## src/rtl/arc4_encrypt.sv

```systemverilog
// arc4_encrypt: ARC4 encryptor writing a length-prefixed ciphertext.
//   Reads a length-prefixed plaintext from pt memory, runs S-box init, key
//   scheduling and keystream generation through an external 256x8 S memory,
//   and writes ct[0]=L followed by ct[k]=pt[k]^pad for k=1..L.
// Ports:
//   clk, rst          clock, asynchronous active-high reset
//   en, rdy, key      start handshake; key latched on accepted en
//   pt_addr/pt_rddata plaintext read port (1-cycle read latency)
//   ct_addr/ct_wrdata/ct_wren   ciphertext write port
//   s_addr/s_rddata/s_wrdata/s_wren  S memory port (1-cycle read latency)
//   bad_pt            sticky non-printable-plaintext flag
// Build option: define ARC4_ENC_PT_CHECK_EN to enable the bad_pt check;
//   otherwise bad_pt is tied low.
module arc4_encrypt (
  input  logic        clk,
  input  logic        rst,
  input  logic        en,
  output logic        rdy,
  input  logic [23:0] key,
  output logic [7:0]  pt_addr,
  input  logic [7:0]  pt_rddata,
  output logic [7:0]  ct_addr,
  output logic [7:0]  ct_wrdata,
  output logic        ct_wren,
  output logic [7:0]  s_addr,
  input  logic [7:0]  s_rddata,
  output logic [7:0]  s_wrdata,
  output logic        s_wren,
  output logic        bad_pt
);

  typedef enum logic [2:0] {
    IDLE = 3'd0,
    INIT = 3'd1,
    KSA  = 3'd2,
    LEN  = 3'd3,
    PRGA = 3'd4,
    DONE = 3'd5
  } state_t;

  state_t      state;
  logic [2:0]  ph;
  logic [23:0] key_r;
  logic [7:0]  i, j, k, len;
  logic [7:0]  si, sj, ptk;
  logic [1:0]  kidx;     // i mod 3, tracked incrementally during KSA
  logic [7:0]  key_byte;
  logic [7:0]  j_next;

  always_comb begin
    case (kidx)
      2'd0:    key_byte = key_r[23:16];
      2'd1:    key_byte = key_r[15:8];
      default: key_byte = key_r[7:0];
    endcase
    j_next = j + s_rddata;
    if (state == KSA) j_next = j_next + key_byte;
  end

  always_ff @(posedge clk or posedge rst) begin
    if (rst) begin
      state <= IDLE;
      ph    <= '0;
      key_r <= '0;
      i     <= '0;
      j     <= '0;
      k     <= '0;
      len   <= '0;
      si    <= '0;
      sj    <= '0;
      ptk   <= '0;
      kidx  <= '0;
    end else begin
      case (state)
        IDLE: if (en) begin
          key_r <= key;
          i     <= '0;
          j     <= '0;
          k     <= '0;
          ph    <= '0;
          state <= INIT;
        end
        INIT: begin
          i <= i + 8'd1;   // wraps to 0 for KSA
          if (i == 8'hFF) begin
            j     <= '0;
            kidx  <= '0;
            ph    <= '0;
            state <= KSA;
          end
        end
        KSA: case (ph)
          3'd0: ph <= 3'd1;
          3'd1: begin
            si <= s_rddata;
            j  <= j_next;
            ph <= 3'd2;
          end
          3'd2: begin
            sj <= s_rddata;
            ph <= 3'd3;
          end
          default: begin
            ph   <= 3'd0;
            i    <= i + 8'd1;
            kidx <= (kidx == 2'd2) ? 2'd0 : kidx + 2'd1;
            if (i == 8'hFF) state <= LEN;
          end
        endcase
        LEN: begin
          if (ph == 3'd0) begin
            ph <= 3'd1;
          end else begin
            ph  <= 3'd0;
            len <= pt_rddata;
            if (pt_rddata == 8'd0) begin
              state <= DONE;
            end else begin
              i     <= '0;
              j     <= '0;
              k     <= 8'd1;
              state <= PRGA;
            end
          end
        end
        PRGA: case (ph)
          3'd0: begin
            i  <= i + 8'd1;   // later phases address S with the advanced i
            ph <= 3'd1;
          end
          3'd1: begin
            si  <= s_rddata;
            ptk <= pt_rddata;
            j   <= j_next;
            ph  <= 3'd2;
          end
          3'd2: begin
            sj <= s_rddata;
            ph <= 3'd3;
          end
          3'd3: ph <= 3'd4;
          3'd4: ph <= 3'd5;
          default: begin
            ph <= 3'd0;
            // k stops at len so L=255 never wraps
            if (k == len) state <= DONE;
            else          k <= k + 8'd1;
          end
        endcase
        DONE:    state <= IDLE;
        default: state <= IDLE;
      endcase
    end
  end

  // Swap writes use the held si and the live S[j] read, so i==j rewrites
  // the same value twice and S is left unchanged.
  always_comb begin
    rdy       = (state == IDLE);
    pt_addr   = '0;
    ct_addr   = '0;
    ct_wrdata = '0;
    ct_wren   = 1'b0;
    s_addr    = '0;
    s_wrdata  = '0;
    s_wren    = 1'b0;
    case (state)
      INIT: begin
        s_addr   = i;
        s_wrdata = i;
        s_wren   = 1'b1;
      end
      KSA, PRGA: case (ph)
        3'd0: begin
          s_addr = (state == PRGA) ? i + 8'd1 : i;
          if (state == PRGA) pt_addr = k;
        end
        3'd1: s_addr = j_next;
        3'd2: begin
          s_addr   = i;
          s_wrdata = s_rddata;
          s_wren   = 1'b1;
        end
        3'd3: begin
          s_addr   = j;
          s_wrdata = si;
          s_wren   = 1'b1;
        end
        3'd4: s_addr = si + sj;
        default: begin
          ct_addr   = k;
          ct_wrdata = ptk ^ s_rddata;
          ct_wren   = 1'b1;
        end
      endcase
      LEN: if (ph == 3'd1) begin
        ct_wrdata = pt_rddata;
        ct_wren   = 1'b1;
      end
      default: ;
    endcase
  end

`ifdef ARC4_ENC_PT_CHECK_EN
  logic bad_r;
  always_ff @(posedge clk or posedge rst) begin
    if (rst) begin
      bad_r <= 1'b0;
    end else if (state == IDLE && en) begin
      bad_r <= 1'b0;
    end else if (state == PRGA && ph == 3'd1 &&
                 (pt_rddata < 8'h20 || pt_rddata > 8'h7E)) begin
      bad_r <= 1'b1;
    end
  end
  assign bad_pt = bad_r;
`else
  assign bad_pt = 1'b0;
`endif

endmodule

```

## config.mk

```make
export PLATFORM = asap7
export DESIGN_NAME = arc4_encrypt
export DESIGN_NICKNAME = d
export VERILOG_FILES = /design/src/rtl/arc4_encrypt.sv
export SDC_FILE = /design/constraint.sdc
export NUM_CORES = 1
export LEC_CHECK = 0
export BUFFER_PORTS_ARGS = -buffer_cell BUFx2_ASAP7_75t_R
export CAP_MARGIN = 20
export CORE_UTILIZATION = 54
export CORNER = WC
export CTS_BUF_LIST = BUFx8_ASAP7_75t_R BUFx16f_ASAP7_75t_R
export CTS_CLUSTER_SIZE = 12
export DETAILED_ROUTE_END_ITERATION = 10
export PLACE_DENSITY = 0.85
export SETUP_SLACK_MARGIN = 2.0
export SKIP_CTS_REPAIR_TIMING = 1
export SLEW_MARGIN = 5
export SYNTH_ARGS = -nofsm -noshare
export SYNTH_HDL_FRONTEND = slang
export SYNTH_SLANG_ARGS = --single-unit
```

## constraint.sdc

```tcl
# times in ps, capacitances in fF
create_clock -name clk -period 790 [get_ports clk]
set_input_delay 79 -clock clk [delete_from_list [all_inputs] [get_ports clk]]
set_output_delay 79 -clock clk [all_outputs]
set_load 1 [all_outputs]
```

==> results of run 1 <==
==> how the worst max path moves through the flow <==
stage | startpoint | end | slack [ps] | cells past startpoint
2_1_floorplan | kidx[0] | s_addr[7] | -23 | 17
3_3_place_gp | s_rddata[0] | s_addr[5] | -47 | 16
3_5_place_dp | j[0] | s_addr[5] | -66 | 16
4_1_cts | j[0] | s_addr[5] | -158 | 16
5_1_grt | j[0] | s_addr[5] | -185 | 16
6_report | j[0] | s_addr[5] | -152 | 16
==> Yosys cell counts (9+ instances only) <==
cell,number
DFFASRHQNx1,88
XNOR2x2,38
BUFx2,54
AO222x2,11
MAJx2,9
NOR2x1,21
INVx1,73
OAI22x1,11
OA211x2,14
OR2x2,12
AND2x2,28
AO21x1,53
NAND2x1,70
OA21x2,83
AO32x1,18
OAI21x1,20
AND3x1,22
OR3x1,21
==> critical path, delay by kind of cell, from the launching register on <==
kind	cells	cell delay (ps)
adder cells (fa/ha/maj)	3	185
AND/OR/NAND/NOR	5	185
buffers and inverters	5	155
XOR/XNOR	2	99
flip-flops	1	95
AO/OA/AOI/OAI	1	63
==> power groups by stage <==
| stage | Sequential (mW) | Combinational, mW | Clock (mW) |
|---|---|---|---|
| after floorplan | 0.0802 | 0.0689 | 0 |
| after global placement | 0.0824 | 0.0763 | 0 |
| after detailed placement | 0.0825 | 0.0772 | 0 |
| after CTS | 0.0807 | 0.0774 | 0.0756 |
| after global routing | 0.0809 | 0.0842 | 0.0785 |
| final | 0.0808 | 0.0806 | 0.0752 |
==> registers in the layout, indices dropped and copies added (netlist names) <==
signal and count:
key_r 24, i 8, j 8, k 8
len 8, ptk 8, si 8, sj 8
ph 3, state 3, kidx 2
==> final cells by class <==
cell class,instances,area share
Sequential cell,88,0.306
Inverter,80,0.0339
Tie cell,89,0.0357
Clock buffer,10,0.0160
Timing Repair Buffer,121,0.0816
Multi-Input combinational cell,487,0.496
Tap cell,98,0.0262
Clock inverter,6,0.00481
==> layer usage <==
| layer | vias to the layer above | GRT usage | share of wire |
|---|---|---|---|
| M1 | 2674 | - | - |
| M2 | 3947 | 0.261 | 0.34 |
| M3 | 654 | 0.199 | 0.46 |
| M4 | 72 | 0.0470 | 0.17 |
| M5 | 4 | 0.0252 | 0.026 |
| M6 | 4 | 0.000265 | 0 |
| M7 | - | 0.00214 | 0.0033 |
==> logic make-up after synthesis <==
kind of cell,after synthesis
XOR/XNOR,46
flip-flops,88
buffers and inverters,149
adder cells (fa/ha/maj),17
other,2
AO/OA/AOI/OAI,239
AND/OR/NAND/NOR,185
==> through the flow <==
step / hold WS [ps] / area (um2) / util / cells
global route: 27.3 / 109 / 0.619 / 979
finish: 31.5 / 109 / 0.619 / 979
CTS: 29.6 / 109 / 0.617 / 976
floorplan: 93.6 / 101 / - / 813
global placement: 105 / 107 / 0.604 / 960
detailed placement: 104 / 107 / 0.604 / 960
==> metrics.md, run 1 <==
| Metric | Value |
|---|---|
| Internal power | `154 uW` |
| XOR/XNOR share of the synthesized area | `0.0766` |
| NetSw | `81.4 uW` |
| Commonest non-fill, non-tap cell in the layout | `BUFx2` |
| Max-cap check violation count | `0` |
| Worst setup slack after layout | `-152 ps` |
| Area grow syn2layout | `12.8%` |
| CP Launch Type | `flop` |
| Worst path slowest cell | `DFFASRHQNx1` |
| DR pass1 iterations | `4` |
| Port Buffers | `85` |
| Synth Cell Area | `96.8 um2` |
| Clk Latency, worst-skew pair | `79 ps` |
| Final WL | `2.11 mm` |
| First-pass GRT wire length | `3.35 mm` |
| Largest family of logic cells by synthesized area | `compound AO/OA/AOI/OAI gates` |
| Setup Viol. Count Final | `5` |
| Fin Clk Skew | `5.06 ps` |
| CTS root buf | `BUFx8` |
| Worst setup path class | `flop to output pin` |
| Cell depth of the worst min-delay path | `2` |
| Pwr dens | `2170 mW/mm2` |
| M3 WL post-DR | `974 um` |
| Detailed-route via count | `7,355` |
| WL M2 | `713 um` |
| Initial core utilization | `0.549` |
| Yosys top cell by area | `DFFASRHQNx1` |
| Top cell by count, worst path | `INVx1` |
| Clock H-tree levels | `3` |
| Cells after Synth | `726` |
| Arrival time worst endpoint | `863 ps` |
| Commonest non-fill, non-tap cells in the layout | `BUFx2 (115), DFFASRHQNx1 (88), TIEHIx1 (88), OA21x2 (83), INVx1 (72)` |
| Hold WC Path Type | `primary input to flop` |
| Die width | `15.4 um` |
| Worst slew pin tran | `241 ps` |
| Post-synthesis adder-cell area fraction | `0.0291` |
| Remaining Overflow, GRT | `0` |
| Antenna-violating nets left | `0` |
| Core area | `176 um2` |
| Slew headroom | `0.245` |
| CTS tree | `done` |
| Tot Pwr | `237 uW` |
| Area of the multi-input gates | `54.2 um2` |
| Fillers | `880` |
| # rows | `49` |
| Area share of the largest cell type after synthesis | `0.344` |
| Syn Area/Cell | `0.133 um2` |
| Gate power share | `0.341` |
| M4 wire len | `355 um` |
| Slew Viols, Final | `0` |
| Leak Pwr | `1320 nW` |
| Setup slack, reg-to-reg | `11 ps` |
| Unique masters post-synth | `45` |
| Number of global-route vias before repair | `6,575` |
| Top Ports | `87` |
| Worst path cell trace | `INVx1, AND2x2, FAx1, INVx1, FAx1, INVx1, FAx1, INVx1, OR3x1, AND4x1, OR2x2, XNOR2x2, AND2x2, XNOR2x2, AO222x2, BUFx3` |
| Detailed Route Iter0 Violations | `276` |
| R2r startpoint | `j[0]` |
| Slowest cell delay on critical path | `95 ps` |
| Simple-gate share of the synthesized area | `0.170` |
| Net count, final | `927` |
| Asr flop ratio synth | `1.00` |
| TritonCTS Sinks | `88` |
| Tmin final | `942 ps` |
| Yosys warnings | `1` |
| Reg2Reg Capture Point | `j[7]` |
| Hold Path End | `key_r[6]` |
| Total CTS buffers | `9` |
| Hold_sp | `key[6]` |
| Post-Place Worst Slack | `-66.5 ps` |
| Die height | `15.4 um` |
| Clock power share | `0.318` |
| Status | `finished, violations left` |
| Largest net degree at the start of global routing | `64` |
| Max Freq | `1060 MHz` |
| Synthesized flop and latch total | `88` |
| RSZ-0062 raised after global routing | `yes` |
| Switching Share | `0.344` |
| Clk pin slew, worst setup/hold paths | `28 ps` |
| Via density | `7.51` |
| GR Util All Layers | `0.108` |
| Final hold violations | `0` |
| Drt drc | `0` |
| Final Cycle Share | `1.19` |
| Gp weighted congestion | `0.636` |
| Required @ worst endpoint | `711 ps` |
| N_diodes | `0` |
| Worst setup EP type | `output pin` |
| Area contributors post-synth | `DFFASRHQNx1 (34%), OA21x2 (8.7%), NAND2x1 (6.3%)` |
| Layout cell share with drive strength beyond 1 | `0.410` |
| Power share of the sequential group | `0.341` |
| Setup TNS | `-542 ps` |
| Post-synthesis compound-gate area fraction | `0.283` |
| Clock buffer depth | `2` |
| Failing checks | `negative setup slack` |
| Top FF cell, synth | `DFFASRHQNx1` |
| Post-synthesis sequential area ratio | `0.344` |
| Register area | `33.4 um2` |
| Max IR drop VDD | `0.00137 V` |
| Die area | `237 um2` |
| Max FO, Critical Path | `3` |
| Post-DP HPWL | `1.61 mm` |
| Worst Reg-to-Reg Cells | `15` |
| Wire per inst | `2.15 um` |
Note: power is estimated with default switching activity, not from simulation.
==> run 2, diff against run 1 <==
--- a/config.mk
+++ b/config.mk
@@ -7,12 +7,12 @@
 export LEC_CHECK = 0
 export BUFFER_PORTS_ARGS = -buffer_cell BUFx2_ASAP7_75t_R
 export CAP_MARGIN = 20
-export CORE_UTILIZATION = 54
+export CORE_UTILIZATION = 56
 export CORNER = WC
 export CTS_BUF_LIST = BUFx8_ASAP7_75t_R BUFx16f_ASAP7_75t_R
 export CTS_CLUSTER_SIZE = 12
 export DETAILED_ROUTE_END_ITERATION = 10
-export PLACE_DENSITY = 0.85
+export PLACE_DENSITY = 0.84
 export SETUP_SLACK_MARGIN = 2.0
 export SKIP_CTS_REPAIR_TIMING = 1
 export SLEW_MARGIN = 5
==> constraint.sdc (replaced) <==
# times in ps, capacitances in fF
create_clock -name clk -period 1080 [get_ports clk]
set_input_delay 108 -clock clk [delete_from_list [all_inputs] [get_ports clk]]
set_output_delay 108 -clock clk [all_outputs]
set_load 1 [all_outputs]
==> run 2 against run 1 <==
Effect of this change: the run now ends clean; combinational power shrank 32%; hold slack better by 31 ps; setup slack better by 220 ps; core utilization grew 0.91 points; first-iteration DRC count up 12%; design area down 2.2%; die area down 3.1%; sequential power decreased by 26%; clock power shrank 29%.
==> metrics.md, run 2 (synthesized netlist as in run 1, its figures left out) <==
| Metric | Value |
|---|---|
| Setup Viol. Count Final | `0 (-5)` |
| RSZ-0062 raised after global routing | `no` |
| Post-DP HPWL | `1.57 mm (-2.4%)` |
| Worst path cell trace | `INVx1, AND2x2, FAx1, INVx1, FAx1, INVx1, FAx1, INVx1, OR3x1, AND4x1, OR4x1, OA211x2, XNOR2x1, OR3x1, AO31x2, BUFx2` |
| Core area | `170 um2 (-3.6%)` |
| Final hold slack | `62.4 ps (+30.9 ps)` |
| Max FO, Critical Path | `4 (+1)` |
| First-pass GRT wire length | `3.22 mm (-4.0%)` |
| Max reg flops | `24 (unchanged)` |
| Setup TNS | `0 ps (+542 ps)` |
| CTS tree | `done` |
| Critical path startpoint | `j[0]` |
| # rows | `48 (-2.0%)` |
| Top Ports | `87 (unchanged)` |
| Hold WC Path Type | `primary input to flop` |
| Commonest non-fill, non-tap cell in the layout | `BUFx2` |
| Reg2Reg Capture Point | `j[7]` |
| Via density | `7.55 (+0.53%)` |
| Clock H-tree levels | `3 (unchanged)` |
| Top cell by count, worst path | `INVx1` |
| Max IR drop VDD | `0.000715 V (-48%)` |
| Drt drc | `0 (unchanged)` |
| Worst Reg-to-Reg Cells | `15 (unchanged)` |
| Die width | `15.2 um (-1.6%)` |
| Clk Latency, worst-skew pair | `79 ps (about the same)` |
| Initial core utilization | `0.569 (+0.0207)` |
| Arrival time worst endpoint | `905 ps (+42 ps)` |
| Cell depth of the worst min-delay path | `2 (unchanged)` |
| Most flop-heavy register | `key_r` |
| Gate power share | `0.328 (-0.013)` |
| Leak Pwr | `1270 nW (-3.4%)` |
| Switching Share | `0.334 (-0.00987)` |
| Clock power share | `0.318 (about the same)` |
| Worst slew pin tran | `240 ps (-1.75 ps)` |
| R2r startpoint | `j[0]` |
| Number of global-route vias before repair | `6,335 (-3.7%)` |
| Tmin final | `1013 ps` |
| Net count, final | `898 (-3.1%)` |
| Final hold violations | `0 (unchanged)` |
| Port Buffers | `85 (unchanged)` |
| N_diodes | `0 (unchanged)` |
| Crit path to | `s_addr[7]` |
| Die height | `15.2 um (-1.6%)` |
| Commonest non-fill, non-tap cells in the layout | `BUFx2 (91), DFFASRHQNx1 (88), TIEHIx1 (88), OA21x2 (83), INVx1 (72)` |
| Total CTS buffers | `9 (unchanged)` |
| Area grow syn2layout | `10.3%` |
| Remaining Overflow, GRT | `0 (unchanged)` |
| Final Cycle Share | `0.938` |
| Clock buffer depth | `2 (unchanged)` |
| Setup slack, reg-to-reg | `262 ps (+251 ps)` |
| TritonCTS Sinks | `88 (unchanged)` |
| Internal power | `110 uW (-28%)` |
| Detailed Route Iter0 Violations | `310 (+12%)` |
| DR pass1 iterations | `4 (unchanged)` |
| CP Launch Type | `flop` |
| Fin Clk Skew | `5.17 ps (+0.112 ps)` |
| CTS root buf | `BUFx8` |
| Required @ worst endpoint | `972 ps (+261 ps)` |
| Worst setup EP type | `output pin` |
| Slowest cell delay on critical path | `118 ps (+23 ps)` |
| Pwr dens | `1570 mW/mm2 (-27%)` |
| Slew Viols, Final | `0 (unchanged)` |
| Layout cell share with drive strength beyond 1 | `0.388 (-0.0220)` |
| Wire per inst | `2.16 um (+0.34%)` |
| Worst setup path class | `flop to output pin` |
| Final WL | `2.04 mm (-2.9%)` |
| Clk pin slew, worst setup/hold paths | `27 ps (about the same)` |
| Antenna-violating nets left | `0 (unchanged)` |
| Power share of the sequential group | `0.354 (+0.013)` |
| Max-cap check violation count | `0 (unchanged)` |
| Die area | `230 um2 (-3.1%)` |
| Worst path slowest cell | `DFFASRHQNx1` |
| Max Freq | `987 MHz` |
| Detailed-route via count | `7,152 (-2.8%)` |
| Gp weighted congestion | `0.592 (-7.0%)` |
| Status | `completed` |
| Largest net degree at the start of global routing | `55 (-14%)` |
| GR Util All Layers | `0.109 (+0.000715)` |
| NetSw | `56.1 uW (-31%)` |
| Slew headroom | `0.251 (+0.00546)` |
==> run 2: cell count changes in the layout (fill, tap and decap cells not counted), sizes merged <==
cell	before	now
INV	86	84
BUF	131	103
==> run 2: worst max-delay path: cells and delay by family (launching register included) <==
kind | cells | cell delay (ps)
AOI/OAI and AO/OA | 2 | 94
DFF | 1 | 118
buffers and inverters | 5 | 162
xor gates and xnor gates | 1 | 40
adders and majority gates | 3 | 184
and+or+nand+nor | 5 | 226
==> run 2: worst min path at each step <==
stage	slack (ps)	end	startpoint
6_report	62	key_r[14]	key[14]
4_1_cts	61	key_r[20]	key[20]
5_1_grt	58	key_r[14]	key[14]
2_1_floorplan	94	j[1]	j[1]
3_5_place_dp	99	j[1]	j[1]
3_3_place_gp	97	j[1]	j[1]
==> run 2: power by group through the flow <==
stage | clock network, mW | logic, mW | registers (mW)
6_report | 0.0533 | 0.0550 | 0.0594
5_1_grt | 0.0556 | 0.0574 | 0.0596
4_1_cts | 0.0535 | 0.0545 | 0.0594
3_5_place_dp | 0 | 0.0544 | 0.0607
3_3_place_gp | 0 | 0.0539 | 0.0606
2_1_floorplan | 0 | 0.0507 | 0.0588
==> run 2: final cells by class <==
| class | count | area [um2] |
|---|---|---|
| repair buffers | 92 | 6.72 |
| flip-flops and latches | 88 | 33.4 |
| inverters | 80 | 3.70 |
| tie cells | 89 | 3.89 |
| clock buffers | 11 | 1.92 |
| fillers | 917 | 63.3 |
| clock inverters | 4 | 0.233 |
| multi-input cells | 487 | 54.1 |
| well taps | 96 | 2.80 |
==> run 2: per-layer routing <==
metal | vias up | routed length, um | GRT usage
M6 | 0 | 0 | 0
M4 | 63 | 281 | 0.0307
M7 | - | 0 | 0
M3 | 550 | 976 | 0.206
M5 | 0 | 60 | 0.0316
M2 | 3926 | 726 | 0.267
M1 | 2613 | - | -
==> run 2: per-stage QoR <==
stage	utilization	instances	cell area (um2)	total power [mW]	setup WS (ps)
after floorplan	-	813	101	0.109	219
after global placement	0.615	932	105	0.114	158
after detailed placement	0.615	932	105	0.115	146
after CTS	0.628	947	107	0.167	73.6
after global routing	0.628	947	107	0.173	35.1
final	0.628	947	107	0.168	67.3
==> run 3, diff against run 2 <==
--- a/config.mk
+++ b/config.mk
@@ -7,12 +7,12 @@
 export LEC_CHECK = 0
 export BUFFER_PORTS_ARGS = -buffer_cell BUFx2_ASAP7_75t_R
 export CAP_MARGIN = 20
-export CORE_UTILIZATION = 56
+export CORE_UTILIZATION = 50
 export CORNER = WC
 export CTS_BUF_LIST = BUFx8_ASAP7_75t_R BUFx16f_ASAP7_75t_R
 export CTS_CLUSTER_SIZE = 12
 export DETAILED_ROUTE_END_ITERATION = 10
-export PLACE_DENSITY = 0.84
+export PLACE_DENSITY = 0.78
 export SETUP_SLACK_MARGIN = 2.0
 export SKIP_CTS_REPAIR_TIMING = 1
 export SLEW_MARGIN = 5
==> run 3 against run 2 <==
Effect of this change: sequential power hardly changed; highest routed layer unchanged; core utilization fell by 6.8 points; critical path depth is the same; global-route usage fell by 0.65 points; non-clock buffer count shrank 1; power increased by 1.2%; routed wire length increased by 3.4%.
==> metrics.md, run 3 (synthesized netlist as in run 1, its figures left out) <==
| Metric | Value |
|---|---|
| Most flop-heavy register | `key_r` |
| Area grow syn2layout | `10.5%` |
| CP Launch Type | `flop` |
| Core area | `191 um2 (+12%)` |
| Remaining Overflow, GRT | `0 (unchanged)` |
| TritonCTS Sinks | `88 (unchanged)` |
| Gate power share | `0.324 (-0.004)` |
| Internal power | `111 uW (+0.61%)` |
| Post-Place Worst Slack | `145 ps (-0.917 ps)` |
| First-pass GRT wire length | `3.27 mm (+1.6%)` |
| Detailed-route via count | `7,201 (+0.69%)` |
| Clk pin slew, worst setup/hold paths | `27 ps (about the same)` |
| Max-cap check violation count | `0 (unchanged)` |
| Clk Latency, worst-skew pair | `79 ps (about the same)` |
| Final hold violations | `0 (unchanged)` |
| Setup TNS | `0 ps (unchanged)` |
| Port Buffers | `85 (unchanged)` |
| Die height | `15.9 um (+5.1%)` |
| Wire per inst | `2.22 um (+2.7%)` |
| Worst path slowest cell | `DFFASRHQNx1` |
| Power share of the sequential group | `0.351 (-0.003)` |
| Arrival time worst endpoint | `896 ps (-9 ps)` |
| Required @ worst endpoint | `972 ps (about the same)` |
| # rows | `51 (+6.3%)` |
| Die area | `253 um2 (+10%)` |
| Total CTS buffers | `9 (unchanged)` |
| Number of global-route vias before repair | `6,275 (-0.95%)` |
| Initial core utilization | `0.507 (-0.0627)` |
| CTS root buf | `BUFx8` |
| Slowest cell delay on critical path | `116 ps (-2 ps)` |
| Commonest non-fill, non-tap cells in the layout | `BUFx2 (91), DFFASRHQNx1 (88), TIEHIx1 (88), OA21x2 (83), INVx1 (72)` |
| Post-DP HPWL | `1.59 mm (+1.2%)` |
| GR Util All Layers | `0.102 (-0.00650)` |
| Commonest non-fill, non-tap cell in the layout | `BUFx2` |
| Worst setup EP type | `output pin` |
| Layout cell share with drive strength beyond 1 | `0.388 (unchanged)` |
| DR pass1 iterations | `6 (+2)` |
| Setup Viol. Count Final | `0 (unchanged)` |
| Top cell by count, worst path | `INVx1` |
| Fillers | `1,038 (+13%)` |
| RSZ-0062 raised after global routing | `no` |
| Drt drc | `0 (unchanged)` |
| Sum of buffers and inverters on the critical path | `5 (unchanged)` |
| Worst path cell trace | `INVx1, AND2x2, FAx1, INVx1, FAx1, INVx1, FAx1, INVx1, OR3x1, AND4x1, OR4x1, OA211x2, XNOR2x1, OR3x1, AO31x2, BUFx2` |
| Pwr dens | `1590 mW/mm2 (+1.0%)` |
| Worst setup path class | `flop to output pin` |
| Leak Pwr | `1270 nW (about the same)` |
| Slew Viols, Final | `0 (unchanged)` |
| Antenna-violating nets left | `0 (unchanged)` |
| Max IR drop VDD | `0.000761 V (+6.5%)` |
| Fin Clk Skew | `4.96 ps (-0.214 ps)` |
| Clock power share | `0.325 (+0.007)` |
| Die width | `15.9 um (+5.1%)` |
| Hold WC Path Type | `primary input to flop` |
| Max FO, Critical Path | `4 (unchanged)` |
| Detailed Route Iter0 Violations | `246 (-21%)` |
| Final hold slack | `60.5 ps (-1.92 ps)` |
| Clock H-tree levels | `3 (unchanged)` |
| Slew headroom | `0.229 (-0.0215)` |
| Final WL | `2.11 mm (+3.4%)` |
| CP delay by family, top | `simple AND/OR/NAND/NOR gates` |
| Clock buffer depth | `2 (unchanged)` |
| Status | `completed` |
| Tmin final | `1004 ps (-8.85 ps)` |
| Worst setup slack after layout | `76.1 ps (+8.85 ps)` |
| Gp weighted congestion | `0.574 (-3.1%)` |
| Net count, final | `897 (-0.11%)` |
| Top Ports | `87 (unchanged)` |
| Via density | `7.56 (about the same)` |
| Max reg flops | `24 (unchanged)` |
| Largest net degree at the start of global routing | `59 (+7.3%)` |
| NetSw | `57.4 uW (+2.4%)` |
| Worst slew pin tran | `247 ps (+6.87 ps)` |
| Switching Share | `0.338 (+0.00396)` |
| CTS tree | `done` |
| N_diodes | `0 (unchanged)` |
| Final Cycle Share | `0.930 (-0.00820)` |
| Max Freq | `996 MHz (+0.88%)` |
run 3: layout make-up:
class | count | area (um2) | share of cell area
multi-input cells | 487 | 54.1 | 0.506
flip-flops and latches | 88 | 33.4 | 0.312
repair buffers | 91 | 6.63 | 0.0620
tie cells | 89 | 3.89 | 0.0364
inverters | 80 | 3.70 | 0.0346
well taps | 102 | 2.97 | 0.0278
clock buffers | 11 | 1.92 | 0.0180
clock inverters | 5 | 0.365 | 0.00341
run 3: worst paths after layout:
| kind | startpoint | endpoint | slack [ps] | cells past startpoint |
|---|---|---|---|---|
| max | j[0] | s_addr[7] | 76 | 16 |
| min | key[20] | key_r[20] | 61 | 2 |
| max reg2reg | j[0] | j[7] | 266 | 15 |
| min reg2reg | j[1] | j[1] | 99 | 1 |
| max in group asynchronous | rst | key_r[6] | 804 | 3 |
| min in group asynchronous | rst | len[5] | 76 | 2 |
run 3: power groups by stage:
| stage | registers [mW] | clock network [mW] | logic [mW] |
|---|---|---|---|
| 5_1_grt | 0.0597 | 0.0578 | 0.0575 |
| 3_3_place_gp | 0.0607 | 0 | 0.0540 |
| 4_1_cts | 0.0595 | 0.0557 | 0.0548 |
| 3_5_place_dp | 0.0608 | 0 | 0.0546 |
| 2_1_floorplan | 0.0588 | 0 | 0.0507 |
| 6_report | 0.0596 | 0.0551 | 0.0551 |
run 3: per-layer routing:
layer	share of wire	wire length, um	vias up	track usage
M1	-	-	2615	-
M2	0.35	745	3998	0.243
M3	0.49	1030	529	0.201
M4	0.14	290	59	0.0358
M5	0.022	47	0	0.0228
M6	0	0	0	0
M7	0	0	-	0
run 3: through the flow:
stage	cells	util	instance area (um2)	power (mW)
6_report	953	0.560	107	0.170
5_1_grt	953	0.560	107	0.175
4_1_cts	953	0.560	107	0.170
3_5_place_dp	937	0.548	105	0.115
3_3_place_gp	937	0.548	105	0.115
2_1_floorplan	813	-	101	0.109
